--- src/rtl/first_counter_pkg.sv ---
//------------------------------------------------------------------------------
// first_counter_pkg : shared constants for the first_counter counting cell
// Revision: 1.0  initial release
//------------------------------------------------------------------------------
`default_nettype none

package first_counter_pkg;

    localparam int unsigned FC_DEFAULT_WIDTH = 4;

endpackage : first_counter_pkg

`default_nettype wire

--- src/rtl/first_counter.sv ---
//------------------------------------------------------------------------------
// first_counter : enabled up-counter with a registered, glitch-free wrap pulse
// Revision: 1.0  initial release
//------------------------------------------------------------------------------
`default_nettype none

module first_counter
    import first_counter_pkg::*;
#(
    parameter int unsigned WIDTH = FC_DEFAULT_WIDTH
) (
    input  logic             clock,
    input  logic             reset,
    input  logic             enable,
    output logic [WIDTH-1:0] counter_out,
    output logic             carry_out
);

    localparam logic [WIDTH-1:0] C_COUNT_MAX = '1;
    localparam logic [WIDTH-1:0] C_COUNT_ONE = WIDTH'(1);

    logic [WIDTH-1:0] count_q;
    logic [WIDTH-1:0] count_d;
    logic             carry_q;
    logic             carry_d;

    // Carry is recomputed every edge, so it drops back to 0 one period after a wrap.
    always_comb begin
        count_d = count_q;
        carry_d = 1'b0;
        if (enable) begin
            count_d = count_q + C_COUNT_ONE;
            carry_d = (count_q == C_COUNT_MAX);
        end
    end

    always_ff @(posedge clock or posedge reset) begin
        if (reset) begin
            count_q <= '0;
            carry_q <= 1'b0;
        end else begin
            count_q <= count_d;
            carry_q <= carry_d;
        end
    end

    assign counter_out = count_q;
    assign carry_out   = carry_q;

endmodule : first_counter

`default_nettype wire

--- config.mk ---
export PLATFORM = asap7
export DESIGN_NAME = first_counter
export DESIGN_NICKNAME = d
export VERILOG_FILES = /design/src/rtl/first_counter_pkg.sv /design/src/rtl/first_counter.sv
export SDC_FILE = /design/constraint.sdc
export NUM_CORES = 1
export LEC_CHECK = 0
export ABC_AREA = 0
export CAP_MARGIN = 15
export CORE_AREA = 1 1 5.1 5.3
export CORNER = BC
export DETAILED_ROUTE_END_ITERATION = 10
export DIE_AREA = 0 0 6.1 6.3
export DONT_BUFFER_PORTS = 1
export PLACE_DENSITY = 0.43
export SETUP_SLACK_MARGIN = 30.0
export SYNTH_ARGS = -nofsm -noshare
export SYNTH_HDL_FRONTEND = slang
export SYNTH_SLANG_ARGS = --single-unit
--- constraint.sdc ---
# times in ps, capacitances in fF
create_clock -name clock -period 323 [get_ports clock]
set_clock_uncertainty 15 [all_clocks]
set_input_delay 0 -clock clock [delete_from_list [all_inputs] [get_ports clock]]
set_output_delay 0 -clock clock [all_outputs]
set_load 5 [all_outputs]
==> results_dict.tcl, run 1 <==
set metrics [dict create \
    outcome "finished clean" \
    yosysMostFrequentCell "DFFASRHQNx1" \
    drtIter0Drc 0 \
    die_x_um 6.10 \
    fin_crit_ps 147 \
    ant_nets 0 \
    design.portCount 8 \
    synth-seq-cells 5 \
    layout-drive-gt1-share_pct 47.4 \
    netlist_area_sq_um 3.27 \
    root_buffer "BUFx2" \
    rows 15 \
    timing.fmax_ghz 6.82 \
    cts_max_path_buffers 2 \
    synthDistinctLibCells 10 \
    yosysSeqAreaShare_pct 58.0 \
    internal-power_w 0.0000763 \
    portBuffers 0 \
    syn2layout_area_growth_pct 61.2 \
    r2r_end "counter_out[2]" \
    ir_drop_v 0.00466 \
    grt.total_usage_pct 1.98 \
    hp-start "enable" \
    die_h_um 6.30 \
    fin_cells 68 \
    hold_viol 0 \
    whs_endpoint "counter_out[0]" \
    grt_pass1_vias 240 \
    grt_max_degree 6 \
    crit_buf_inv 1 \
    first_pass_iters 1 \
    synth_common_cells "DFFASRHQNx1 (5), INVx1 (4), INVx2 (3)" \
    seqPwrFrac_pct 38.5 \
    syn_area_per_cell_sq_um 0.156 \
    crit_family "flip-flops" \
    remaining_drc_errors 0 \
    hold_buffers 9 \
    swShare_pct 41.5 \
    cts_made_buffers 3 \
    wl_per_cell_um 0.765 \
    start_util_pct 19.9 \
    insertion_delay_ps 25 \
    slowest_stage "DFFASRHQNx1" \
    crit_chain "INVx2 -> AND3x1 -> XNOR2x1" \
    diodes 0 \
    finalNetCount 42 \
    vias 229 \
    critPathLaunchType "flip-flop" \
    max_stage_delay_ps 52 \
    switching_power_w 0.0000541 \
    multi_input_area_sq_um 0.977 \
    crit_arrival_ps 144 \
    routed_wl_um 52 \
    power_density_nw_per_um2 24800 \
    cp_max_fo 4 \
    place_congestion 0.457 \
    grt_pass1_wl_um 86 \
    required_ps 320 \
    die_area_sq_um 38.4 \
    cp-end-kind "flip-flop" \
    tns_ps 0 \
    totalPowerFinal_w 0.000130 \
    synthFlopType "DFFASRHQNx1" \
    tritoncts "done" \
    post_cts.repair.setup_buffers 0 \
    slew_violations 0 \
    setup_violations 0 \
    critPathKind "flip-flop to flip-flop" \
    coreArea_sq_um 16.4 \
    synth_area_leaders "DFFASRHQNx1 (58%), XNOR2x1 (11%), INVx1 (5.4%)" \
    place_inst 55 \
    rsz0062_at_grt "no" \
    pwr-share-clk_pct 19.4 \
    overflow 0 \
    synth-async-reset-ratio_pct 100 \
    combinationalPowerShare_pct 42.1 \
    tightest_slew_ps 45.8 \
    yosys.area.top_type_share_pct 58.0 \
    cts_num_sinks 5 \
    regArea_sq_um 1.90 \
    period_share_pct 45.4 \
    r2r_start "counter_out[0]" \
    ff2ff_path_depth 3 \
    worstHoldPathType "input port to flip-flop" \
    dp.final_hpwl_um 44 \
    syn_inst 21 \
    clkTransAtPathRegs_ps 9 \
    fillerInstances 86 \
    cts_resized 0 \
    leakagePower_nw 2.07 \
    synth_warnings 1 \
    yosys.area.top_type "DFFASRHQNx1" \
    maxCapViolations 0 \
    viasPerCell 3.37 \
    ff2ff_setup_slack_ps 176 \
    max_slew_margin_pct 85.7 \
    htree_levels 1 \
    hold-worst-slack_ps 0.559 \
    hold_depth 4 \
]
## layer usage
layer / wire length [um] / GRT usage, % / share of wire [%]
M7: 0 / 0 / 0
M6: 0 / 0 / 0
M5: 6 / 2.39 / 12
M4: 4 / 0.688 / 7.7
M3: 28 / 4.23 / 54
M2: 12 / 2.37 / 23
## placed cells by master, fill, tap and decap left out
cell type / n
BUFx2: 13
DFFASRHQNx1: 5
TIEHIx1: 5
INVx1: 4
INVx2: 3
XNOR2x1: 2
NOR2x1: 2
XNOR2x2: 1
OR4x1: 1
AND3x1: 1
OA21x2: 1
## stage by stage
| stage | setup WS, ps | cell area (sq um) | utilization (%) |
|---|---|---|---|
| final | 176 | 5.26 | 32.1 |
| after global routing | 174 | 5.26 | 32.1 |
| after CTS | 176 | 5.26 | 32.1 |
| after detailed placement | 177 | 4.32 | 26.3 |
| after global placement | 178 | 4.32 | 26.3 |
| after floorplan | 182 | 3.44 | - |
## final cells by class
class / count / share of cell area [%]
Multi-Input combinational cell: 8 / 18.6
Tap cell: 30 / 16.6
Sequential cell: 5 / 36.0
Clock buffer: 4 / 5.54
Tie cell: 5 / 4.16
Timing Repair Buffer: 9 / 12.5
Inverter: 7 / 6.65
## worst register-to-register path: stages (launching register included)
cell         delay, ps
DFFASRHQNx1         52
INVx2               20
AND3x1              28
XNOR2x1             17
## worst max-delay path by stage
stage / from / endpoint / slack (ps) / cells after the start
2_1_floorplan: counter_out[0] / counter_out[2] / 182 / 3
3_3_place_gp: counter_out[0] / counter_out[2] / 178 / 3
3_5_place_dp: counter_out[0] / counter_out[2] / 177 / 3
4_1_cts: counter_out[0] / counter_out[2] / 176 / 3
5_1_grt: counter_out[0] / counter_out[2] / 174 / 3
6_report: counter_out[0] / counter_out[2] / 176 / 3
## state kept, by name, indices dropped and copies added, names as in the netlist
| name | flops |
|---|---|
| counter_out | 4 |
| carry_out | 1 |
## cells by family (layout without fill, tap and decap cells)
| group | Yosys count | in the layout | share of synthesized area (%) |
|---|---|---|---|
| buf+inv | 7 | 20 | 10.7 |
| flops | 5 | 5 | 58.0 |
| simple gates | 4 | 4 | 11.2 |
| xor+xnor | 3 | 3 | 15.6 |
| other cells | 1 | 5 | 1.34 |
| compound gates | 1 | 1 | 3.13 |
## power groups by stage
| stage | Sequential (W) | Combinational (W) | Clock, W |
|---|---|---|---|
| 2_1_floorplan | 0.0000493 | 0.0000476 | 0 |
| 3_3_place_gp | 0.0000503 | 0.0000497 | 0 |
| 3_5_place_dp | 0.0000508 | 0.0000505 | 0 |
| 4_1_cts | 0.0000504 | 0.0000557 | 0.0000256 |
| 5_1_grt | 0.0000510 | 0.0000571 | 0.0000267 |
| 6_report | 0.0000502 | 0.0000549 | 0.0000253 |
Note: power is estimated with default switching activity, not from simulation.
==> run 2: changes to the inputs <==
Clock period 323 ps to 135 ps, I/O delays scaled along.
==> run 2 against run 1 <==
Effect of this change: total power grew to 2.9 times the previous value; via count up 13%; combinational power grew to 3.8 times the previous value; cell count grew 8.8%; die area unchanged; cell area increased by 15%; first-iteration DRC count stayed put; fmax up 16%; clock-buffer cell count did not move.
==> results_dict.tcl, run 2 (synthesis results as in run 1) <==
set metrics [dict create \
    period_share_pct 93.5 \
    fin_cells 74 \
    coreArea_sq_um 16.4 \
    tritoncts "done" \
    placed_area_sq_um 4.78 \
    grt_pass1_wl_um 111 \
    die_area_sq_um 38.4 \
    final_common_cell "BUFx2" \
    crit_arrival_ps 123 \
    slew_violations 0 \
    portBuffers 0 \
    clkTransAtPathRegs_ps 9 \
    routed_wl_um 63 \
    cts_num_sinks 5 \
    outcome "finished clean" \
    layout-drive-gt1-share_pct 59.1 \
    drtIter0Drc 0 \
    power_density_nw_per_um2 63300 \
    max_slew_margin_pct 89.4 \
    timing.fmax_ghz 7.92 \
    crit_chain "OR4x1 -> XNOR2x1" \
    hold-worst-slack_ps 5.33 \
    ff2ff_setup_slack_ps 9 \
    worstHoldPathType "input port to asynchronous set/reset pin" \
    fin_crit_ps 126 \
    diodes 0 \
    syn2layout_area_growth_pct 84.8 \
    cp_max_fo 3 \
    finalNetCount 48 \
    root_buffer "BUFx2" \
    required_ps 132 \
    insertion_delay_ps 26 \
    critPathLaunchType "flip-flop" \
    overflow 0 \
    tns_ps 0 \
    place_inst 59 \
    layout_common_cells "BUFx2 (13), DFFASRHQNx1 (5), TIEHIx1 (5), INVx2 (4), BUFx3 (4)" \
    swShare_pct 38.2 \
    endpoint "counter_out[3]" \
    slowest_stage "DFFASRHQNx1" \
    final_core_util_pct 36.8 \
    internal-power_w 0.000236 \
    dp.final_hpwl_um 44.5 \
    switching_power_w 0.000146 \
    combinationalPowerShare_pct 54.0 \
    start_util_pct 19.9 \
    max_stage_delay_ps 48 \
    cts_max_path_buffers 2 \
    design.portCount 8 \
    rows 15 \
    startpoint "counter_out[1]" \
    rsz0062_at_grt "yes" \
    first_pass_iters 1 \
    pwr-share-clk_pct 16.2 \
    cts_made_buffers 3 \
    htree_levels 1 \
    leakagePower_nw 2.72 \
    viasPerCell 3.50 \
    fillerInstances 83 \
    die_x_um 6.10 \
    r2r_start "counter_out[1]" \
    regArea_sq_um 1.90 \
    ant_nets 0 \
    grt_pass1_vias 282 \
    place_congestion 0.457 \
    setup_violations 0 \
    die_h_um 6.30 \
    seqPwrFrac_pct 29.8 \
    ff2ff_path_depth 2 \
    grt_max_degree 6 \
    remaining_drc_errors 0 \
    design_area_sq_um 6.04 \
    wl_per_cell_um 0.851 \
    multi_input_area_sq_um 1.09 \
    critPathKind "flip-flop to flip-flop" \
    maxCapViolations 0 \
    vias 259 \
    hold_viol 0 \
    r2r_end "counter_out[3]" \
    ir_drop_v 0.00843 \
    largest_reg_flops 4 \
    grt.total_usage_pct 2.48 \
    cp-end-kind "flip-flop" \
    tightest_slew_ps 33.9 \
]
-- run 2: cell count changes in the layout (fill, tap and decap cells not counted), sizes merged --
cell  before  now
BUF       13   19
-- run 2: cell type report --
class / instances / area share (%)
Inverter: 7 / 6.04
Sequential cell: 5 / 31.4
Tap cell: 30 / 14.5
Timing Repair Buffer: 15 / 21.5
Multi-Input combinational cell: 8 / 18.1
Tie cell: 5 / 3.62
Clock buffer: 4 / 4.83
-- run 2: critical path: cells and delay by family (launching register included) --
family / cells / cell delay [ps]
flip-flops: 1 / 48
XOR/XNOR: 1 / 11
AND/OR/NAND/NOR: 1 / 37
-- run 2: how the worst min path moves through the flow --
| stage | start | endpoint | slack (ps) | cells past startpoint |
|---|---|---|---|---|
| finish | reset | counter_out[3] | 5 | 6 |
| global route | reset | counter_out[3] | 6 | 6 |
| CTS | reset | counter_out[3] | 5 | 6 |
| detailed placement | reset | carry_out | -18 | 1 |
| global placement | reset | carry_out | -18 | 1 |
| floorplan | reset | carry_out | -17 | 1 |
-- run 2: routing by layer --
| layer | part of all wire (%) | routed length, um | vias to the layer above | GRT usage (%) |
|---|---|---|---|---|
| M7 | 0 | 0 | - | 0 |
| M6 | 0 | 0 | 0 | 0 |
| M5 | 1.6 | 1 | 0 | 0.871 |
| M4 | 16 | 10 | 6 | 3.44 |
| M3 | 43 | 27 | 13 | 4.31 |
| M2 | 35 | 22 | 145 | 3.91 |
| M1 | - | - | 95 | - |
-- run 2: per-stage QoR --
stage          power (W)  worst slack, ps
4_1_cts         0.000385             9.13
3_5_place_dp    0.000282             6.77
5_1_grt         0.000395             7.03
3_3_place_gp    0.000280             8.10
6_report        0.000382             8.72
2_1_floorplan   0.000238            -1.11
-- run 2: what timing repair did --
item,in CTS,in global routing
setup buffers,2,0
pin swaps,1,1
hold endpoints to repair,10,0
hold buffers,9,0
endpoints found under the setup margin,8,9
resized for setup,5,0
-- run 2: power groups by stage --
stage / clock [W] / sequential [W] / combinational, W
after floorplan: 0 / 0.000118 / 0.000120
after global placement: 0 / 0.000116 / 0.000165
after detailed placement: 0 / 0.000117 / 0.000165
after CTS: 0.0000628 / 0.000114 / 0.000208
after global routing: 0.0000664 / 0.000115 / 0.000214
final: 0.0000619 / 0.000114 / 0.000206
